Note: the PDK is modified. The flow below ran on IHP SG13G2 with a modified .lib file, in which the cells' delays, pin capacitances and power were randomly rescaled. The results are therefore not those of the original IHP SG13G2. The other PDK files (.lef, .gds, wire RC) are unchanged.

**config.mk**
```make
export PLATFORM = ihp-sg13g2
export DESIGN_NAME = nes_gamepad_reader
export DESIGN_NICKNAME = d
export VERILOG_FILES = /design/src/rtl/gamepad_pkg.sv /design/src/rtl/pad_bit_timer.sv /design/src/rtl/nes_gamepad_reader.sv
export SDC_FILE = /design/constraint.sdc
export NUM_CORES = 1
export LEC_CHECK = 0
export CAP_MARGIN = 15
export CORE_UTILIZATION = 35
export DETAILED_ROUTE_END_ITERATION = 10
export DONT_BUFFER_PORTS = 1
export GPL_ROUTABILITY_DRIVEN = 0
export LIB_FILES = /design/modified/sg13g2_stdcell_typ_1p20V_25C.lib
export PLACE_DENSITY_LB_ADDON = 0.3
export SLEW_MARGIN = 20
export SYNTH_ARGS = -nofsm -noshare
export SYNTH_HDL_FRONTEND = slang
export SYNTH_HIERARCHICAL = 1
export SYNTH_SLANG_ARGS = --single-unit
```
**constraint.sdc**
```tcl
create_clock -name clk -period 3.8 [get_ports clk]
set_clock_uncertainty 0.15 [all_clocks]
set_input_delay 0.19 -clock clk [delete_from_list [all_inputs] [get_ports clk]]
set_output_delay 0.19 -clock clk [all_outputs]
set_load 0.01 [all_outputs]
```
**src/rtl/gamepad_pkg.sv**
```systemverilog
// Shared definitions for the NES gamepad reader: button bit positions, FSM
// state encoding and the opposing-direction filter applied when buttons load.
package gamepad_pkg;

  localparam int unsigned NUM_BUTTONS = 8;

  localparam int unsigned BTN_A      = 0;
  localparam int unsigned BTN_B      = 1;
  localparam int unsigned BTN_SELECT = 2;
  localparam int unsigned BTN_START  = 3;
  localparam int unsigned BTN_UP     = 4;
  localparam int unsigned BTN_DOWN   = 5;
  localparam int unsigned BTN_LEFT   = 6;
  localparam int unsigned BTN_RIGHT  = 7;

  typedef enum logic [2:0] {
    ST_IDLE     = 3'd0,
    ST_LATCH    = 3'd1,
    ST_CLK_HIGH = 3'd2,
    ST_CLK_LOW  = 3'd3,
    ST_DONE     = 3'd4
  } state_e;

  // Opposing directions held together cancel each other; face buttons pass.
  function automatic logic [NUM_BUTTONS-1:0] filter_dirs(input logic [NUM_BUTTONS-1:0] raw);
    logic [NUM_BUTTONS-1:0] filt;
    filt = raw;
    if (raw[BTN_UP] && raw[BTN_DOWN]) begin
      filt[BTN_UP]   = 1'b0;
      filt[BTN_DOWN] = 1'b0;
    end
    if (raw[BTN_LEFT] && raw[BTN_RIGHT]) begin
      filt[BTN_LEFT]  = 1'b0;
      filt[BTN_RIGHT] = 1'b0;
    end
    return filt;
  endfunction

endpackage

```
**src/rtl/pad_bit_timer.sv**
```systemverilog
// Half bit-period timer: counts H-cycle phases in pairs and tracks which of the
// eight pad bits is in flight. Held cleared whenever run_i is low.
module pad_bit_timer #(
  parameter int unsigned HALF_PERIOD = 150
) (
  input  logic       clk,
  input  logic       reset,
  input  logic       run_i,
  output logic       phase_end_o,
  output logic       bit_end_o,
  output logic [2:0] bit_idx_o
);

  localparam int unsigned CW = (HALF_PERIOD > 1) ? $clog2(HALF_PERIOD) : 1;
  localparam logic [CW-1:0] CNT_LAST = CW'(HALF_PERIOD - 1);

  logic [CW-1:0] cnt_q, cnt_d;
  logic          half_q, half_d;
  logic [2:0]    bit_q, bit_d;

  assign phase_end_o = run_i && (cnt_q == CNT_LAST);
  // A bit period ends on the second of its two phases.
  assign bit_end_o   = phase_end_o && half_q;
  assign bit_idx_o   = bit_q;

  always_comb begin
    cnt_d  = cnt_q;
    half_d = half_q;
    bit_d  = bit_q;
    if (!run_i) begin
      cnt_d  = '0;
      half_d = 1'b0;
      bit_d  = '0;
    end else if (phase_end_o) begin
      cnt_d  = '0;
      half_d = ~half_q;
      if (half_q) begin
        bit_d = bit_q + 3'd1;
      end
    end else begin
      cnt_d = cnt_q + CW'(1);
    end
  end

  always_ff @(posedge clk) begin
    if (reset) begin
      cnt_q  <= '0;
      half_q <= 1'b0;
      bit_q  <= '0;
    end else begin
      cnt_q  <= cnt_d;
      half_q <= half_d;
      bit_q  <= bit_d;
    end
  end

endmodule

```
**src/rtl/nes_gamepad_reader.sv**
```systemverilog
// Polls an NES serial gamepad once per POLL_CYCLES and presents the eight
// buttons as registered active-high levels with a one-cycle valid strobe.
module nes_gamepad_reader
  import gamepad_pkg::*;
#(
  parameter int unsigned HALF_PERIOD = 150,
  parameter int unsigned POLL_CYCLES = 416667
) (
  input  logic clk,
  input  logic reset,
  input  logic pad_data,
  output logic pad_latch,
  output logic pad_clk,
  output logic A,
  output logic B,
  output logic select,
  output logic start,
  output logic up,
  output logic down,
  output logic left,
  output logic right,
  output logic valid
);

  localparam int unsigned TW = $clog2(POLL_CYCLES);
  localparam logic [TW-1:0] POLL_LAST = TW'(POLL_CYCLES - 1);

  state_e                   state_q, state_d;
  logic [TW-1:0]            poll_q, poll_d;
  logic [NUM_BUTTONS-1:0]   shift_q, shift_d;
  logic [NUM_BUTTONS-1:0]   btn_q, btn_d;
  logic                     valid_q, valid_d;
  logic                     latch_q, pclk_q;
  logic                     timer_run;
  logic                     phase_end;
  logic                     bit_end;
  logic [2:0]               bit_idx;

  assign timer_run = (state_q == ST_LATCH) || (state_q == ST_CLK_HIGH) ||
                     (state_q == ST_CLK_LOW);

  pad_bit_timer #(
    .HALF_PERIOD(HALF_PERIOD)
  ) u_bit_timer (
    .clk        (clk),
    .reset      (reset),
    .run_i      (timer_run),
    .phase_end_o(phase_end),
    .bit_end_o  (bit_end),
    .bit_idx_o  (bit_idx)
  );

  assign poll_d = (poll_q == POLL_LAST) ? '0 : poll_q + TW'(1);

  always_comb begin
    state_d = state_q;
    shift_d = shift_q;
    btn_d   = btn_q;
    valid_d = 1'b0;
    unique case (state_q)
      // Timer at zero is the cycle after it wrapped past POLL_CYCLES-1.
      ST_IDLE: begin
        if (poll_q == '0) begin
          state_d = ST_LATCH;
        end
      end
      ST_LATCH: begin
        if (bit_end) begin
          shift_d = {~pad_data, shift_q[NUM_BUTTONS-1:1]};
          state_d = ST_CLK_HIGH;
        end
      end
      ST_CLK_HIGH: begin
        if (phase_end) begin
          state_d = ST_CLK_LOW;
        end
      end
      ST_CLK_LOW: begin
        if (bit_end) begin
          shift_d = {~pad_data, shift_q[NUM_BUTTONS-1:1]};
          state_d = (bit_idx == 3'd7) ? ST_DONE : ST_CLK_HIGH;
        end
      end
      ST_DONE: begin
        state_d = ST_IDLE;
      end
      default: begin
        state_d = ST_IDLE;
      end
    endcase
    // Load on entry so the new levels and valid are visible during DONE.
    if (state_d == ST_DONE) begin
      btn_d   = filter_dirs(shift_d);
      valid_d = 1'b1;
    end
  end

  always_ff @(posedge clk) begin
    if (reset) begin
      state_q <= ST_IDLE;
      poll_q  <= '0;
      shift_q <= '0;
      btn_q   <= '0;
      valid_q <= 1'b0;
      latch_q <= 1'b0;
      pclk_q  <= 1'b0;
    end else begin
      state_q <= state_d;
      poll_q  <= poll_d;
      shift_q <= shift_d;
      btn_q   <= btn_d;
      valid_q <= valid_d;
      latch_q <= (state_d == ST_LATCH);
      pclk_q  <= (state_d == ST_CLK_HIGH);
    end
  end

  assign pad_latch = latch_q;
  assign pad_clk   = pclk_q;
  assign valid     = valid_q;
  assign A         = btn_q[BTN_A];
  assign B         = btn_q[BTN_B];
  assign select    = btn_q[BTN_SELECT];
  assign start     = btn_q[BTN_START];
  assign up        = btn_q[BTN_UP];
  assign down      = btn_q[BTN_DOWN];
  assign left      = btn_q[BTN_LEFT];
  assign right     = btn_q[BTN_RIGHT];

endmodule

```
**ihp-sg13g2_excerpts/config.mk**
```make
# From ihp-sg13g2/config.mk (excerpt)
# A value set with ?= is a default, which the design's own settings replace.
export DONT_USE_CELLS += \
sg13g2_lgcp_1 \
sg13g2_sighold \
sg13g2_slgcp_1 \
sg13g2_dfrbp_2
export CORE_MARGIN ?= 17.5
export PLACE_DENSITY ?= 0.65
export MIN_ROUTING_LAYER    ?= Metal2
export MAX_ROUTING_LAYER    ?= Metal5
```
**ihp-sg13g2_excerpts/tech.lef**
```lef
# From ihp-sg13g2/lef/sg13g2_tech.lef (excerpt)
LAYER Metal2
  TYPE ROUTING ;
  DIRECTION VERTICAL ;
  PITCH 0.48 ;
  WIDTH 0.20 ;
END Metal2
LAYER Metal3
  TYPE ROUTING ;
  DIRECTION HORIZONTAL ;
  PITCH 0.42 ;
  WIDTH 0.20 ;
END Metal3
LAYER Metal4
  TYPE ROUTING ;
  DIRECTION VERTICAL ;
  PITCH 0.48 ;
  WIDTH 0.20 ;
END Metal4
LAYER Metal5
  TYPE ROUTING ;
  DIRECTION HORIZONTAL ;
  PITCH 0.42 ;
  WIDTH 0.20 ;
END Metal5
# From ihp-sg13g2/lef/sg13g2_stdcell.lef (excerpt)
SITE CoreSite
  CLASS CORE ;
  SIZE 0.48 BY 3.78 ;
END CoreSite
```
**ihp-sg13g2_excerpts/setRC.tcl**
```tcl
# From ihp-sg13g2/setRC.tcl (excerpt)
# Resistance in kohm and capacitance in pF, per um of wire. Final timing uses extracted values instead.
set_layer_rc -layer Metal2 -resistance 2.53519E-03 -capacitance 1.69121E-04
set_layer_rc -layer Metal3 -resistance 1.54329E-03 -capacitance 1.82832E-04
set_layer_rc -layer Metal4 -resistance 6.31424E-04 -capacitance 1.66454E-04
set_layer_rc -layer Metal5 -resistance 6.84051E-04 -capacitance 8.57431E-05
set_wire_rc -signal -resistance 2.07259E-03 -capacitance 1.73072E-04
set_wire_rc -clock -resistance 2.48603E-03 -capacitance 1.44812E-04
```
**ihp-sg13g2_excerpts/modified/cells.lib**
```liberty
/* modified .lib (not the original values) */
/* Excerpt of the modified library that the flow read. It holds, for a selection of cell families,
   the type with the most total area after synthesis (run 1). It also covers part of the worst setup
   path after synthesis (run 1). Delay tables are given for some arcs of that path, cut to the rows
   and columns near its slews and loads. The other tables are samples, cut to their first index
   points. Other cells, attributes and tables are omitted. */
/* /design/modified/sg13g2_stdcell_typ_1p20V_25C.lib (modified) */
library (sg13g2_stdcell_typ_1p20V_25C) {
  delay_model : table_lookup;
  capacitive_load_unit (1,pf);
  leakage_power_unit : "1pW";
  time_unit : "1ns";
  voltage_unit : "1V";
  nom_voltage : 1.2;
  power_lut_template (POWER_7x7ds1) {
    variable_1 : input_transition_time;
    variable_2 : total_output_net_capacitance;
  }
  lu_table_template (TIMING_DELAY_7x7ds1) {
    variable_1 : input_net_transition;
    variable_2 : total_output_net_capacitance;
  }
  power_lut_template (passive_POWER_7x1ds1) {
    variable_1 : input_transition_time;
  }
  cell (sg13g2_a21oi_1) {
    area : 9.072;
    cell_leakage_power : 56.0937;
    pin (Y) {
      direction : "output";
      function : "!((A1*A2)+B1)";
      max_capacitance : 0.3;
      timing () {
        related_pin : "A1";
        timing_sense : negative_unate;
        timing_type : combinational;
        cell_rise (TIMING_DELAY_7x7ds1) {
          index_1 ("0.0186, 0.0966");
          index_2 ("0.001, 0.0234");
          values ( \
            "0.0455029, 0.173342", \
            "0.0704684, 0.204827" \
          );
        }
      }
    }
    pin (A1) {
      direction : "input";
      capacitance : 0.00286322;
    }
    pin (A2) {
      direction : "input";
      capacitance : 0.00289702;
    }
    pin (B1) {
      direction : "input";
      capacitance : 0.00273438;
    }
  }
  cell (sg13g2_and2_1) {
    area : 9.072;
    cell_leakage_power : 81.1899;
    pin (X) {
      direction : "output";
      function : "(A*B)";
      max_capacitance : 0.3;
      timing () {
        related_pin : "B";
        timing_sense : positive_unate;
        timing_type : combinational;
        cell_rise (TIMING_DELAY_7x7ds1) {
          index_1 ("0.0966, 0.174, 0.3294");
          index_2 ("0.001, 0.0234");
          values ( \
            "0.0834612, 0.140559", \
            "0.100745, 0.158826", \
            "0.125676, 0.185827" \
          );
        }
      }
    }
    pin (A) {
      direction : "input";
      capacitance : 0.00292394;
    }
    pin (B) {
      direction : "input";
      capacitance : 0.00291654;
    }
  }
  cell (sg13g2_buf_1) {
    area : 7.2576;
    cell_leakage_power : 47.4363;
    pin (X) {
      direction : "output";
      function : "A";
      max_capacitance : 0.3;
    }
    pin (A) {
      direction : "input";
      capacitance : 0.00201442;
    }
  }
  cell (sg13g2_buf_4) {
    area : 14.5152;
    pin (X) {
      direction : "output";
      function : "A";
      max_capacitance : 1.2;
      timing () {
        related_pin : "A";
        timing_sense : positive_unate;
        timing_type : combinational;
        cell_fall (TIMING_DELAY_7x7ds1) {
          index_1 ("0.0186, 0.0966");
          index_2 ("0.001, 0.0936, 0.156");
          values ( \
            "0.0437112, 0.0886522, 0.113441", \
            "0.0698916, 0.115539, 0.140437" \
          );
        }
      }
    }
    pin (A) {
      direction : "input";
      capacitance : 0.00329491;
    }
  }
  cell (sg13g2_dfrbpq_1) {
    area : 48.9888;
    cell_leakage_power : 413.518;
    pin (Q) {
      direction : "output";
      function : "IQ";
      max_capacitance : 0.3;
      timing () {
        related_pin : "CLK";
        timing_sense : non_unate;
        timing_type : rising_edge;
        cell_rise (TIMING_DELAY_7x7ds1) {
          index_1 ("0.0186, 0.0966");
          index_2 ("0.001, 0.0234");
          values ( \
            "0.12036, 0.170598", \
            "0.14929, 0.199971" \
          );
        }
      }
    }
    pin (CLK) {
      direction : "input";
      capacitance : 0.0034621;
      internal_power () {
        rise_power (passive_POWER_7x1ds1) {
          index_1 ("0.0186, 0.0966, 0.174");
          values ( \
            "0.0204366, 0.0197219, 0.0197708" \
          );
        }
      }
    }
    pin (D) {
      direction : "input";
      capacitance : 0.00177452;
    }
    pin (RESET_B) {
      direction : "input";
      capacitance : 0.00635832;
    }
    ff (IQ,IQN) {
      clear : "RESET_B'";
      clocked_on : "CLK";
      next_state : "D";
    }
  }
  cell (sg13g2_inv_1) {
    area : 5.4432;
    cell_leakage_power : 33.3917;
    pin (Y) {
      direction : "output";
      function : "!(A)";
      max_capacitance : 0.3;
      timing () {
        related_pin : "A";
        timing_sense : negative_unate;
        timing_type : combinational;
        cell_rise (TIMING_DELAY_7x7ds1) {
          index_1 ("0.0186, 0.0966");
          index_2 ("0.001, 0.0234, 0.039");
          values ( \
            "0.0168631, 0.0696155, 0.105072", \
            "0.0326634, 0.104451, 0.14132" \
          );
        }
      }
    }
    pin (A) {
      direction : "input";
      capacitance : 0.00335492;
    }
  }
  cell (sg13g2_mux2_1) {
    area : 18.144;
    cell_leakage_power : 160.12;
    pin (X) {
      direction : "output";
      function : "(!S*A0)+(S*A1)";
      max_capacitance : 0.3;
      timing () {
        related_pin : "A0";
        timing_sense : positive_unate;
        timing_type : combinational;
        cell_rise (TIMING_DELAY_7x7ds1) {
          index_1 ("0.0186, 0.0966");
          index_2 ("0.001, 0.0234, 0.039");
          values ( \
            "0.0598771, 0.1134, 0.147043", \
            "0.0867929, 0.140568, 0.174284" \
          );
        }
      }
    }
    pin (A0) {
      direction : "input";
      capacitance : 0.00258591;
    }
    pin (A1) {
      direction : "input";
      capacitance : 0.00268269;
    }
    pin (S) {
      direction : "input";
      capacitance : 0.00469679;
    }
  }
  cell (sg13g2_nand3_1) {
    area : 9.072;
    cell_leakage_power : 37.4895;
    pin (Y) {
      direction : "output";
      function : "!(A*B*C)";
      max_capacitance : 0.3;
    }
    pin (A) {
      direction : "input";
      capacitance : 0.0024766;
    }
    pin (B) {
      direction : "input";
      capacitance : 0.00258816;
    }
    pin (C) {
      direction : "input";
      capacitance : 0.00256209;
    }
  }
  cell (sg13g2_nand4_1) {
    area : 10.8864;
    pin (Y) {
      direction : "output";
      function : "!(A*B*C*D)";
      max_capacitance : 0.3;
      timing () {
        related_pin : "D";
        timing_sense : negative_unate;
        timing_type : combinational;
        cell_fall (TIMING_DELAY_7x7ds1) {
          index_1 ("0.0186, 0.0966");
          index_2 ("0.001, 0.0234");
          values ( \
            "0.0746607, 0.234801", \
            "0.0979146, 0.260987" \
          );
        }
      }
    }
    pin (A) {
      direction : "input";
      capacitance : 0.00246909;
    }
    pin (B) {
      direction : "input";
      capacitance : 0.00258889;
    }
    pin (C) {
      direction : "input";
      capacitance : 0.002605;
    }
    pin (D) {
      direction : "input";
      capacitance : 0.00257943;
    }
  }
  cell (sg13g2_nor2_1) {
    area : 7.2576;
    cell_leakage_power : 58.8757;
    pin (Y) {
      direction : "output";
      function : "!(A+B)";
      max_capacitance : 0.3;
      internal_power () {
        related_pin : "B";
        rise_power (POWER_7x7ds1) {
          index_1 ("0.0186, 0.0966");
          index_2 ("0.001, 0.0234, 0.039");
          values ( \
            "0.00322055, 0.00382292, 0.00382653", \
            "0.00310027, 0.00345773, 0.00350893" \
          );
        }
      }
    }
    pin (A) {
      direction : "input";
      capacitance : 0.00304068;
    }
    pin (B) {
      direction : "input";
      capacitance : 0.00291906;
    }
  }
  cell (sg13g2_nor3_2) {
    area : 16.3296;
    pin (Y) {
      direction : "output";
      function : "!(A+B+C)";
      max_capacitance : 0.6;
      timing () {
        related_pin : "B";
        timing_sense : negative_unate;
        timing_type : combinational;
        cell_rise (TIMING_DELAY_7x7ds1) {
          index_1 ("0.0186, 0.0966, 0.174");
          index_2 ("0.001, 0.0468, 0.078");
          values ( \
            "0.0815189, 0.339438, 0.512373", \
            "0.112447, 0.376095, 0.549713", \
            "0.130794, 0.40909, 0.58304" \
          );
        }
      }
    }
    pin (A) {
      direction : "input";
      capacitance : 0.00575969;
    }
    pin (B) {
      direction : "input";
      capacitance : 0.0057518;
    }
    pin (C) {
      direction : "input";
      capacitance : 0.00557185;
    }
  }
  cell (sg13g2_o21ai_1) {
    area : 9.072;
    cell_leakage_power : 84.8488;
    pin (Y) {
      direction : "output";
      function : "!((A1+A2)*B1)";
      max_capacitance : 0.3;
      timing () {
        related_pin : "A1";
        timing_sense : negative_unate;
        timing_type : combinational;
        cell_rise (TIMING_DELAY_7x7ds1) {
          index_1 ("0.0186, 0.0966");
          index_2 ("0.001, 0.0234");
          values ( \
            "0.0507995, 0.169957", \
            "0.0724647, 0.194584" \
          );
        }
      }
    }
    pin (A1) {
      direction : "input";
      capacitance : 0.00300068;
    }
    pin (A2) {
      direction : "input";
      capacitance : 0.00297313;
    }
    pin (B1) {
      direction : "input";
      capacitance : 0.00285657;
    }
  }
  cell (sg13g2_or2_1) {
    area : 9.072;
    pin (X) {
      direction : "output";
      function : "(A+B)";
      max_capacitance : 0.3;
      timing () {
        related_pin : "A";
        timing_sense : positive_unate;
        timing_type : combinational;
        cell_rise (TIMING_DELAY_7x7ds1) {
          index_1 ("0.0186, 0.0966, 0.174");
          index_2 ("0.001, 0.0234, 0.039");
          values ( \
            "0.0535484, 0.116224, 0.157485", \
            "0.0888539, 0.152027, 0.193338", \
            "0.111622, 0.175621, 0.216894" \
          );
        }
      }
    }
    pin (A) {
      direction : "input";
      capacitance : 0.0025675;
    }
    pin (B) {
      direction : "input";
      capacitance : 0.002389;
    }
  }
  cell (sg13g2_or3_1) {
    area : 12.7008;
    cell_leakage_power : 58.523;
    pin (X) {
      direction : "output";
      function : "(A+B+C)";
      max_capacitance : 0.3;
    }
    pin (A) {
      direction : "input";
      capacitance : 0.002698;
    }
    pin (B) {
      direction : "input";
      capacitance : 0.00262874;
    }
    pin (C) {
      direction : "input";
      capacitance : 0.0024992;
    }
  }
  cell (sg13g2_tiehi) {
    area : 7.2576;
    cell_leakage_power : 40.0656;
    pin (L_HI) {
      direction : "output";
      function : "1";
    }
  }
  cell (sg13g2_xnor2_1) {
    area : 14.5152;
    cell_leakage_power : 120.756;
    pin (Y) {
      direction : "output";
      function : "!(A^B)";
      max_capacitance : 0.3;
      timing () {
        related_pin : "A";
        timing_sense : non_unate;
        timing_type : combinational;
        cell_rise (TIMING_DELAY_7x7ds1) {
          index_1 ("0.0186, 0.0966, 0.174");
          index_2 ("0.001, 0.0234, 0.039");
          values ( \
            "0.0380773, 0.13049, 0.193443", \
            "0.0573565, 0.153008, 0.216215", \
            "0.069333, 0.172457, 0.23621" \
          );
        }
      }
      internal_power () {
        related_pin : "B";
        rise_power (POWER_7x7ds1) {
          index_1 ("0.0186, 0.0966, 0.174");
          index_2 ("0.001, 0.0234, 0.039");
          values ( \
            "0.0157502, 0.0156848, 0.0153274", \
            "0.0150826, 0.0153947, 0.0153189", \
            "0.0150936, 0.0154223, 0.0153135" \
          );
        }
      }
    }
    pin (A) {
      direction : "input";
      capacitance : 0.00685858;
    }
    pin (B) {
      direction : "input";
      capacitance : 0.00620774;
    }
  }
}
```
# results with the modified .lib
* Word level (Yosys, flattened, before mapping)
Index checks and enable logic that the tools add are counted.
** Word-level totals
- Output and inout bits :: 11
- Register bits after elaboration :: 53
** Operators by class
- Reductions and logical operators :: 13
- Bitwise gates (word level) :: 3
- Muxes and demuxes :: 11
- $add $sub $neg :: 3
- Equal/unequal tests :: 9
** Operator list (number)
- $add 19x1->19 const B :: 1
- $eq 19x19->1 const B :: 1
- $logic_not 19->1 :: 1
- $mux 8 :: 2
- $mux 3 :: 5
- $pmux 3 s4 :: 1
- $eq 3x2->1 const B :: 3
- $add 8x1->8 const B :: 1
- $eq 8x8->1 const B :: 1
- $eq 3x1->1 const B :: 2
- $eq 3x3->1 const B :: 2
- $reduce_or 2->1 :: 3
- $logic_and 1x1->1 :: 4
- $mux 2 :: 2
- $add 3x1->3 const B :: 1
- $logic_not 3->1 :: 1
- $not 1->1 :: 3
- $reduce_or 3->1 :: 1
- $logic_or 1x1->1 :: 2
- $reduce_and 2->1 :: 1
- $mux 1 :: 1

* Depth between registers and ports, before layout
Gate-level depths: netlist (run 1).
- Depth in word-level cells :: 9
- Gate-level depth with buffers :: 12

* By module
The synthesis (run 1) kept the hierarchy.
** By module, submodules not included
- nes_gamepad_reader :: times used 1, area an instance 3695.9 um^2, cells each 213, sequential area each 1959.6 um^2
- pad_bit_timer :: times used 1, area an instance 1137.6 um^2, cells each 67, sequential area each 587.9 um^2

* Worst setup path before layout (run 1)
OpenSTA, ideal clock, no wires.
- Kind :: register to register
- From :: reg state_q[0]
- To :: reg btn_q[4]
- Cell stages (with the launch flop) :: 11
- Required time :: 3.547 ns
- Clock period less this slack :: 1.726 ns
- Setup slack :: 2.074 ns
- Arrival :: 1.473 ns
- Cells stage by stage :: dfrbpq_1 > or2_1 > nor2b_1 > and2_1 > nand4_1 > buf_4 > nor3_2 > nand2_2 > nor4_2 > nor2_1 > nor3_2
** On the way
- Word-level cells in the longest chain between the ends :: 9
** RTL lines
- start: declaration :: line nes_gamepad_reader.sv:28 : state_e state_q, state_d;
- start signal: assignment :: line nes_gamepad_reader.sv:108 : state_q <= state_d;
- $eq 3x1->1 / $eq 3x2->1 (equally long branches) :: line nes_gamepad_reader.sv:39 : assign timer_run = (state_q == ST_LATCH) || (state_q == ST_CLK_HIGH) ||
- $logic_or 1x1->1 :: line nes_gamepad_reader.sv:39
- $logic_or 1x1->1 * :: line nes_gamepad_reader.sv:39
- via timer_run :: line nes_gamepad_reader.sv:34 : logic timer_run;
- $logic_and 1x1->1 * :: line pad_bit_timer.sv:21 : assign phase_end_o = run_i && (cnt_q == CNT_LAST);
- $logic_and 1x1->1 * :: line pad_bit_timer.sv:23 : assign bit_end_o = phase_end_o && half_q;
- via bit_end :: line nes_gamepad_reader.sv:36 : logic bit_end;
- branches (longest 4 deep; another with $pmux 3 s4)
- end signal: assignment :: line nes_gamepad_reader.sv:111 : btn_q <= btn_d;
- end: declaration :: line nes_gamepad_reader.sv:31 : logic [NUM_BUTTONS-1:0] btn_q, btn_d;
Mark *: on every way through the listed nets, which the timed path passes.
A chain may end at the register's enable or synchronous reset.

* Worst setup path in the final report (run 1)
- From :: reg state_q[0]
- To :: reg btn_q[6]
** On the way
- Word-level cells in the longest chain between the ends :: 9
** RTL lines (line)
- $eq 3x1->1 / $eq 3x2->1 (equally long branches) :: nes_gamepad_reader.sv:39
- $logic_or 1x1->1 :: nes_gamepad_reader.sv:39
- $logic_or 1x1->1 * :: nes_gamepad_reader.sv:39
- via timer_run :: nes_gamepad_reader.sv:34
- $logic_and 1x1->1 * :: pad_bit_timer.sv:21
- $logic_and 1x1->1 * :: pad_bit_timer.sv:23
- via bit_end :: nes_gamepad_reader.sv:36
- branches (longest 4 deep; another with $pmux 3 s4)
Marked as above.

* Cells and area after synthesis (run 1), for the excerpt's cell types
** Instances and area
- dfrbpq_1 :: number 52, area 2547.4 um^2
- nor2_1 :: number 46, area 333.8 um^2
- xnor2_1 :: number 11, area 159.7 um^2
- nor3_2 :: number 9, area 147.0 um^2
- a21oi_1 :: number 15, area 136.1 um^2
- nand3_1 :: number 13, area 117.9 um^2
- mux2_1 :: number 6, area 108.9 um^2
- nand4_1 :: number 10, area 108.9 um^2
- and2_1 :: number 10, area 90.7 um^2
- o21ai_1 :: number 10, area 90.7 um^2
- buf_1 :: number 9, area 65.3 um^2
- inv_1 :: number 12, area 65.3 um^2
- or3_1 :: number 5, area 63.5 um^2
- buf_4 :: number 1, area 14.5 um^2
- tiehi :: number 2, area 14.5 um^2
- or2_1 :: number 1, area 9.1 um^2
- other types (17) :: number 68, area 760.2 um^2
- total :: number 280, area 4833.6 um^2

* Cell delays on the worst setup path before layout (run 1)
OpenSTA, ideal clock, no wires.
** Launch
- Kind :: register to register
- Clock arrival at the launching flip-flop :: 0.0000 ns
** Arcs
- dfrbpq_1 :: arc CLK to Q, transitions rise to rise, input transition 0.0000 ns, load 0.0206 pF, cell delay 0.1573 ns, output arrival 0.1573 ns
- or2_1 :: arc A to X, transitions rise to rise, input transition 0.0710 ns, load 0.0049 pF, cell delay 0.0881 ns, output arrival 0.2454 ns
- nor2b_1 :: arc B_N to Y, transitions rise to rise, input transition 0.0306 ns, load 0.0080 pF, cell delay 0.1486 ns, output arrival 0.3940 ns
- and2_1 :: arc B to X, transitions rise to rise, input transition 0.1088 ns, load 0.0027 pF, cell delay 0.0905 ns, output arrival 0.4845 ns
- nand4_1 :: arc D to Y, transitions rise to fall, input transition 0.0224 ns, load 0.0032 pF, cell delay 0.0912 ns, output arrival 0.5757 ns
- buf_4 :: arc A to X, transitions fall to fall, input transition 0.0695 ns, load 0.0282 pF, cell delay 0.0741 ns, output arrival 0.6499 ns
- nor3_2 :: arc B to Y, transitions fall to rise, input transition 0.0264 ns, load 0.0174 pF, cell delay 0.1772 ns, output arrival 0.8270 ns
- nand2_2 :: arc B to Y, transitions rise to fall, input transition 0.1866 ns, load 0.0139 pF, cell delay 0.0988 ns, output arrival 0.9259 ns
- nor4_2 :: arc C to Y, transitions fall to rise, input transition 0.0641 ns, load 0.0239 pF, cell delay 0.3072 ns, output arrival 1.2330 ns
- nor2_1 :: arc B to Y, transitions rise to fall, input transition 0.3303 ns, load 0.0058 pF, cell delay 0.1234 ns, output arrival 1.3565 ns
- nor3_2 :: arc B to Y, transitions fall to rise, input transition 0.0958 ns, load 0.0018 pF, cell delay 0.1165 ns, output arrival 1.4730 ns
** End of the path
- Arrival :: 1.4730 ns
- Required time :: 3.5474 ns
- Setup slack :: 2.0744 ns

# results with the modified .lib
==> results of run 1 <==
-- metal layers --
metal	up-vias	GRT usage	wire, um
Metal5	-	0	0
Metal1	1067	-	-
Metal2	838	0.113	3690
Metal3	26	0.0721	3200
Metal4	0	0	145
-- sequential cells by signal, summed over array words and instances (netlist names) --
name	cells
u_bit_timer/cnt_q	8
pad_latch	1
poll_q	19
state_q	3
pad_clk	1
shift_q	8
u_bit_timer/bit_idx_o	3
u_bit_timer/half_q	1
btn_q	8
-- per-stage QoR --
step | std cells | cell area (um2) | utilization | setup slack [ns]
after CTS | 339 | 5360 | 0.404 | 1.67
after detailed placement | 324 | 5140 | 0.387 | 1.67
after floorplan | 330 | 5200 | - | 2.07
after global placement | 324 | 5140 | 0.387 | 1.80
final | 341 | 5380 | 0.405 | 1.67
after global routing | 341 | 5380 | 0.405 | 1.47
-- cell type report --
| cell class | count | area [um2] | area share |
|---|---|---|---|
| Sequential cell | 52 | 2550 | 0.474 |
| Inverter | 12 | 65.3 | 0.0121 |
| Multi-Input combinational cell | 201 | 2100 | 0.390 |
| Tie cell | 52 | 377 | 0.0702 |
| Timing Repair Buffer | 11 | 98.0 | 0.0182 |
| Clock buffer | 13 | 189 | 0.0351 |
-- report_power, final --
part / switching, mW / internal (mW)
Sequential: 0.00513 / 1.38
Combinational: 0.0189 / 0.0146
Clock: 0.133 / 0.130
Total: 0.157 / 1.53
-- kinds of logic after synthesis --
| family | synth area share |
|---|---|
| AO/OA/AOI/OAI | 0.0668 |
| multiplexers | 0.0225 |
| XOR/XNOR | 0.0571 |
| buffers and inverters | 0.0357 |
| AND/OR/NAND/NOR | 0.288 |
| flip-flops | 0.527 |
| other | 0.00300 |
-- final timing paths --
path | slack (ns) | cells after the start | end | from
min reg2reg | 0.11 | 2 | shift_q[5] | shift_q[5]
min | 0.02 | 2 | shift_q[0] | reset
max | 1.67 | 9 | btn_q[6] | state_q[0]
max reg2reg | 1.67 | 9 | btn_q[6] | state_q[0]
-- repair_timing --
action                                  4_1_cts  5_1_grt
hold buffers                                  2        0
endpoints found under the setup margin        0        0
endpoints found under the hold margin        15        0
-- critical path, delay by kind of cell, from the launching register on --
| family | cells | cell delay [ns] |
|---|---|---|
| DFF | 1 | 0.18 |
| and+or+nand+nor | 9 | 1.69 |
-- placed cells by master (no fill, tap or decap), types with 6 or more instances in the layout --
cell       n
nor2_1    46
and2_1    10
nand3_1   13
tiehi     52
nor3_2     9
buf_4     13
dfrbpq_1  52
nor3_1     8
nand2_1   14
a21oi_1   15
xor2_1     8
mux2_1     6
nand4_1   10
o21ai_1   10
buf_1      9
xnor2_1   11
inv_1     12
==> run metrics, run 1 <==
min Tclk post-route 2.13 ns; WL final 7040 um; prevailing post-synth register cell dfrbpq_1; GRT Overall Usage 0.0451; worst min-delay path class in2reg; Layout Area Growth over Synthesis 11.2%; number of failing hold endpoints at the final stage 0; top cell type by total area after synthesis dfrbpq_1; number of warnings reported in the yosys synthesis log 4; post-CTS setup buffer count 0; clock buffer count from CTS 9; total setup violations reported at the end of the flow 0; CTS tree done; tightest hold margin 0.0207 ns; maximum number of buffers from clock root to sink 2; crit-path max cell delay 0.45 ns; most prevalent standard cell on the critical path nor3_2; setup total negative slack 0 ns; vias in the first global route 2010; normalized max-slew margin 0.800; half-perimeter wire length of the detailed placement result 5110 um; drt via density 5.66; most frequently used cell type in the post-synthesis netlist dfrbpq_1; ordered list of cells on the worst path or2_1 > nor2b_1 > and2_1 > nand4_1 > nor3_2 > nand2_2 > nor4_2 > nor2_1 > nor3_2; antenna violation net count after detailed routing 0; die height 153 um; top area cells in the synthesized netlist dfrbpq_1 (53%), nor2_1 (6.9%), xnor2_1 (3.3%); result of the run finished, final reports clean; number of inserted diodes 0; Initial Utilization 0.364; cell area after technology mapping 0.00483 mm2; wire length of the first global-routing pass 12000 um; class of the most critical setup path reg2reg; maximum level of the CTS H-tree 3; initial drt markers 80; DRC violations left 0; Core Area 0.0133 mm2; Die Area 0.0233 mm2; area share of the largest cell type after synthesis 0.527; leakage power 352 nW; register area share after synthesis 0.527; number of top-level pins 14; pwr dens 313 mW/mm2; floorplan die width 153 um; first-pass detailed-route iteration total 5; nature of the critical path startpoint flop; RSZ-0062 raised after global routing no; Row Count 30; mean instance size in the synthesized netlist 17.3 um2; sink count of the clock tree 52; slew of the pin with the lowest slew margin 0.501 ns; pins over their fanout limit 0; MaxCap Viol Count 0; CP required 3.70 ns; maximum fanout along the worst path 8; Max IR drop VDD 3.23 mV; number of register bits inferred by synthesis 52; number of antenna violations at the first check in global routing 0; Worst Path Arrival 2.03 ns; inserted tap cell count 0; via count 1931; clock transition at the register clock pins on the worst setup and hold paths after CTS 0.04 ns; Routed wire per std cell 20.6 um; Worst Setup End Kind flop; share of the clock period used by the worst path after layout 0.559; fraction of final layout cells sized beyond drive strength 1 0.0850; Post-synth top cells dfrbpq_1 (52), nor2_1 (46), a21oi_1 (15), nand2_1 (14), nand3_1 (13); slowest stage cell on the critical path nor4_2; post-synthesis cell count 280; Distinct cells, synth 33; maximum number of pins on one net before global-route repair 16; fill cell instance count of the final layout 821; post-cts repair resize count 0; Achievable Freq 470 MHz; number of max-slew violations in the final report 0; Port-buffer cells 0; global route total overflow 0; Final Power 1.68 mW; CTS root buffer buf_4; clock insertion delay at the later pin of the skew report 0.15 ns; net count reported at finish 342
No activity file was read; power rests on OpenSTA's default activity.
==> run 2: changes to the inputs <==
- clock period: 3.8 -> 2.02 ns (I/O delays scaled with it)
# results with the modified .lib
==> run metrics, run 2 (synthesized netlist as in run 1, its figures left out) <==
Hold Crit Start reset; setup total negative slack 0 ns; global route total overflow 0; MaxCap Viol Count 0; Layout Area Growth over Synthesis 12.0%; CTS tree done; number of inserted diodes 0; terminating pin of the worst hold path u_bit_timer/bit_idx_o[1]; fill cell instance count of the final layout 818; number of antenna violations at the first check in global routing 0; vias in the first global route 2053; Die Area 0.0233 mm2; min Tclk post-route 1.79 ns; depth of the worst register-to-register path 10; tightest hold margin -0.00167 ns; Worst Setup End Kind flop; nature of the critical path startpoint flop; GRT Overall Usage 0.0436; Worst Path Arrival 1.70 ns; result of the run complete, but fails checks; reg-to-reg slack, setup 0.23 ns; Metal4 wirelength from detailed routing 135 um; clock buffer count from CTS 9; non-filler cells in the finished layout 347; largest register by flop count poll_q; normalized max-slew margin 0.908; CTS root buffer buf_4; pins over their fanout limit 0; Metal3 wire length 3230 um; floorplan die width 153 um; Row Count 30; die height 153 um; class of the most critical setup path reg2reg; slew of the pin with the lowest slew margin 0.231 ns; Largest register FFs 19; worst min-delay path class in2reg; antenna violation net count after detailed routing 0; initial drt markers 74; CP required 1.93 ns; DRC violations left 0; maximum number of buffers from clock root to sink 2; drt via density 5.73; WL final 7030 um; Reg2Reg Capture Point btn_q[3]; share of the clock period used by the worst path after layout 0.884; Metal2 Wirelength 3660 um; net count reported at finish 348; Cell Count Post-Placement 328; maximum fanout along the worst path 7; number of top-level pins 14; clock transition at the register clock pins on the worst setup and hold paths after CTS 0.04 ns; via count 1987; worst r2r src state_q[0]; number of failing hold endpoints at the final stage 1; RSZ-0062 raised after global routing no; Achievable Freq 560 MHz; first-pass detailed-route iteration total 4; Final Power 3.17 mW; clock insertion delay at the later pin of the skew report 0.16 ns; fraction of final layout cells sized beyond drive strength 1 0.0865; inserted tap cell count 0; Initial Utilization 0.364; Max IR drop VDD 6.34 mV; maximum level of the CTS H-tree 3; sink count of the clock tree 52; Port-buffer cells 0; half-perimeter wire length of the detailed placement result 5120 um; pwr dens 586 mW/mm2; total setup violations reported at the end of the flow 0; leakage power 350 nW; number of instances on the worst hold path 2; wire length of the first global-routing pass 11700 um; violations in the final reports hold timing; maximum number of pins on one net before global-route repair 18; top library cells by usage in the layout, fill and taps aside dfrbpq_1 (52), tiehi (52), nor2_1 (46); Core Area 0.0133 mm2; number of max-slew violations in the final report 0; Routed wire per std cell 20.3 um
run 2: cell types whose count changed in the layout (fill, tap and decap cells not counted), sizes merged:
cell         change
buf              +7
dlygate4sd3      -1
run 2: per-stage QoR:
step           cell area (um2)  setup WS, ns  utilization
2_1_floorplan             5200         0.294            -
3_3_place_gp              5170         0.290        0.389
3_5_place_dp              5170         0.197        0.389
4_1_cts                   5370         0.180        0.405
5_1_grt                   5410        0.0298        0.408
6_report                  5410         0.234        0.408
run 2: layout make-up:
class,instances,area [um2],area share
inverters,12,65.3,0.0121
tie cells,52,377,0.0697
flip-flops and latches,52,2550,0.471
clock buffers,13,189,0.0349
multi-input cells,201,2100,0.388
repair buffers,17,134,0.0248
run 2: routing by layer:
metal / up-vias / part of all wire / global-route usage
Metal1: 1080 / - / -
Metal2: 872 / 0.52 / 0.108
Metal3: 33 / 0.46 / 0.0708
Metal4: 2 / 0.019 / 0
Metal5: - / 0 / 0
run 2: critical path: stages (launching register included):
cell and delay [ns]:
dfrbpq_1 0.18, or2_1 0.10, nor2b_1 0.18, and2_1 0.10
nand4_1 0.14, nor3_2 0.20, nand2_2 0.11, or4_1 0.25
buf_1 0.10, nor2_1 0.12, nor3_2 0.07
run 2: report_power, final:
part	internal (mW)	switching (mW)	total, mW
sequential	2.60	0.00969	2.61
combinational	0.0263	0.0355	0.0618
clock	0.244	0.255	0.499
total	2.87	0.300	3.17
run 2: timing repair:
action                                  CTS  global route
resized for setup                         0             0
endpoints found under the setup margin    0             1
hold endpoints to repair                 21             0
setup buffers                             0             3
hold buffers                              1             0
run 2: worst max-delay path by stage:
stage | end | slack [ns] | cells past startpoint | startpoint
6_report | btn_q[3] | 0.23 | 10 | state_q[0]
5_1_grt | btn_q[6] | 0.03 | 11 | state_q[0]
4_1_cts | btn_q[6] | 0.18 | 10 | state_q[0]
3_5_place_dp | btn_q[6] | 0.20 | 10 | state_q[0]
3_3_place_gp | btn_q[5] | 0.29 | 10 | state_q[0]
2_1_floorplan | btn_q[4] | 0.29 | 10 | state_q[0]
==> run 3: changes to the inputs <==
- CTS_CLUSTER_SIZE: unset -> 4
- PLACE_DENSITY_LB_ADDON: 0.3 -> 0.1
- SLEW_MARGIN: 20 -> 10
# results with the modified .lib
==> run metrics, run 3 (synthesized netlist as in run 1, its figures left out) <==
result of the run finished, final reports clean; half-perimeter wire length of the detailed placement result 5150 um; Reg2Reg Capture Point btn_q[7]; pins over their fanout limit 0; CTS root buffer buf_4; Port-buffer cells 0; Metal2 Wirelength 3790 um; depth of the worst register-to-register path 10; Layout Area Growth over Synthesis 12.2%; sink count of the clock tree 52; Worst Path Arrival 1.72 ns; number of max-slew violations in the final report 0; GRT Overall Usage 0.0444; largest register by flop count poll_q; post-cts repair resize count 0; number of failing hold endpoints at the final stage 0; net count reported at finish 347; Routed wire per std cell 20.5 um; worst setup path startpoint state_q[0]; worst min-delay path class in2reg; min Tclk post-route 1.80 ns; Max IR drop VDD 3.29 mV; setup total negative slack 0 ns; leakage power 347 nW; Core Area 0.0133 mm2; CTS tree done; share of the clock period used by the worst path after layout 0.893; nature of the critical path startpoint flop; antenna violation net count after detailed routing 0; Achievable Freq 554 MHz; pwr dens 585 mW/mm2; slew of the pin with the lowest slew margin 0.224 ns; Metal4 wirelength from detailed routing 14 um; maximum number of pins on one net before global-route repair 18; inserted tap cell count 0; global route total overflow 0; Largest register FFs 19; MaxCap Viol Count 0; wire length of the first global-routing pass 11800 um; first-pass detailed-route iteration total 4; worst r2r src state_q[0]; total setup violations reported at the end of the flow 0; RSZ-0062 raised after global routing no; DRC violations left 0; number of top-level pins 14; drt via density 5.51; reg-to-reg slack, setup 0.22 ns; top library cells by usage in the layout, fill and taps aside dfrbpq_1 (52), tiehi (52), nor2_1 (46); clock insertion delay at the later pin of the skew report 0.16 ns; normalized max-slew margin 0.911; die height 153 um; maximum fanout along the worst path 7; Worst Setup End Kind flop; capture point of the critical path btn_q[7]; Die Area 0.0233 mm2; Metal3 wire length 3310 um; maximum level of the CTS H-tree 3; number of inserted diodes 0; CP required 1.93 ns; maximum number of buffers from clock root to sink 2; floorplan die width 153 um; WL final 7110 um; fraction of final layout cells sized beyond drive strength 1 0.0925; via count 1906; Row Count 30; Cell Count Post-Placement 326; number of antenna violations at the first check in global routing 0; Initial Utilization 0.364; non-filler cells in the finished layout 346; vias in the first global route 1954; class of the most critical setup path reg2reg; clock buffer count from CTS 9; clock transition at the register clock pins on the worst setup and hold paths after CTS 0.04 ns; initial drt markers 99
-- run 3: cell types whose count changed in the layout (fill, tap and decap cells not counted) --
cell,previous run,this run
buf_1,15,11
buf_2,1,2
buf_4,13,14
dlygate4sd3_1,1,2
-- run 3: worst max-delay path, cell delays in order, from the launching register on --
cell and delay [ns]:
dfrbpq_1 0.18, or2_1 0.10, nor2b_1 0.17, and2_1 0.10
nand4_1 0.14, nor3_2 0.17, buf_2 0.09, nand2_2 0.07
or4_1 0.26, nor3_1 0.21, nor3_2 0.07
-- run 3: final cells by class --
class / instances / area [um2]
multi-input cells: 201 / 2100
flip-flops and latches: 52 / 2550
fillers: 833 / 7860
inverters: 12 / 65.3
repair buffers: 16 / 145
tie cells: 52 / 377
clock buffers: 13 / 189
-- run 3: worst min-delay path by stage --
| stage | to | slack, ns | startpoint | depth (start not counted) |
|---|---|---|---|---|
| 2_1_floorplan | pad_clk | 0.08 | pad_clk | 0 |
| 3_3_place_gp | shift_q[6] | 0.02 | reset | 1 |
| 3_5_place_dp | shift_q[6] | 0.02 | reset | 1 |
| 4_1_cts | u_bit_timer/cnt_q[4] | 0.003 | reset | 2 |
| 5_1_grt | u_bit_timer/bit_idx_o[0] | 0.01 | reset | 3 |
| 6_report | u_bit_timer/cnt_q[4] | 0.007 | reset | 2 |
-- run 3: metal layers --
layer / up-vias / track usage / part of all wire
Metal2: 825 / 0.103 / 0.53
Metal4: 0 / 0 / 0.0020
Metal1: 1075 / - / -
Metal3: 6 / 0.0776 / 0.47
Metal5: - / 0 / 0
-- run 3: repair_timing --
item                                    in CTS  in global routing
setup buffers                                0                  3
endpoints found under the setup margin       0                  8
hold buffers                                 2                  0
hold endpoints to repair                    21                  0
-- run 3: power by group --
part / total [mW] / internal (mW) / switching (mW)
sequential: 2.61 / 2.60 / 0.00983
combinational: 0.0627 / 0.0274 / 0.0353
clock: 0.499 / 0.244 / 0.254
-- run 3: metrics by stage --
stage	power [mW]	setup WS, ns	instance area, um2	hold WS, ns	util
2_1_floorplan	2.69	0.294	5200	0.0798	-
3_3_place_gp	2.69	0.202	5160	0.0180	0.388
3_5_place_dp	2.69	0.133	5160	0.0209	0.388
4_1_cts	3.19	0.107	5380	0.00278	0.405
5_1_grt	3.23	0.0300	5420	0.0101	0.408
6_report	3.17	0.216	5420	0.00665	0.408
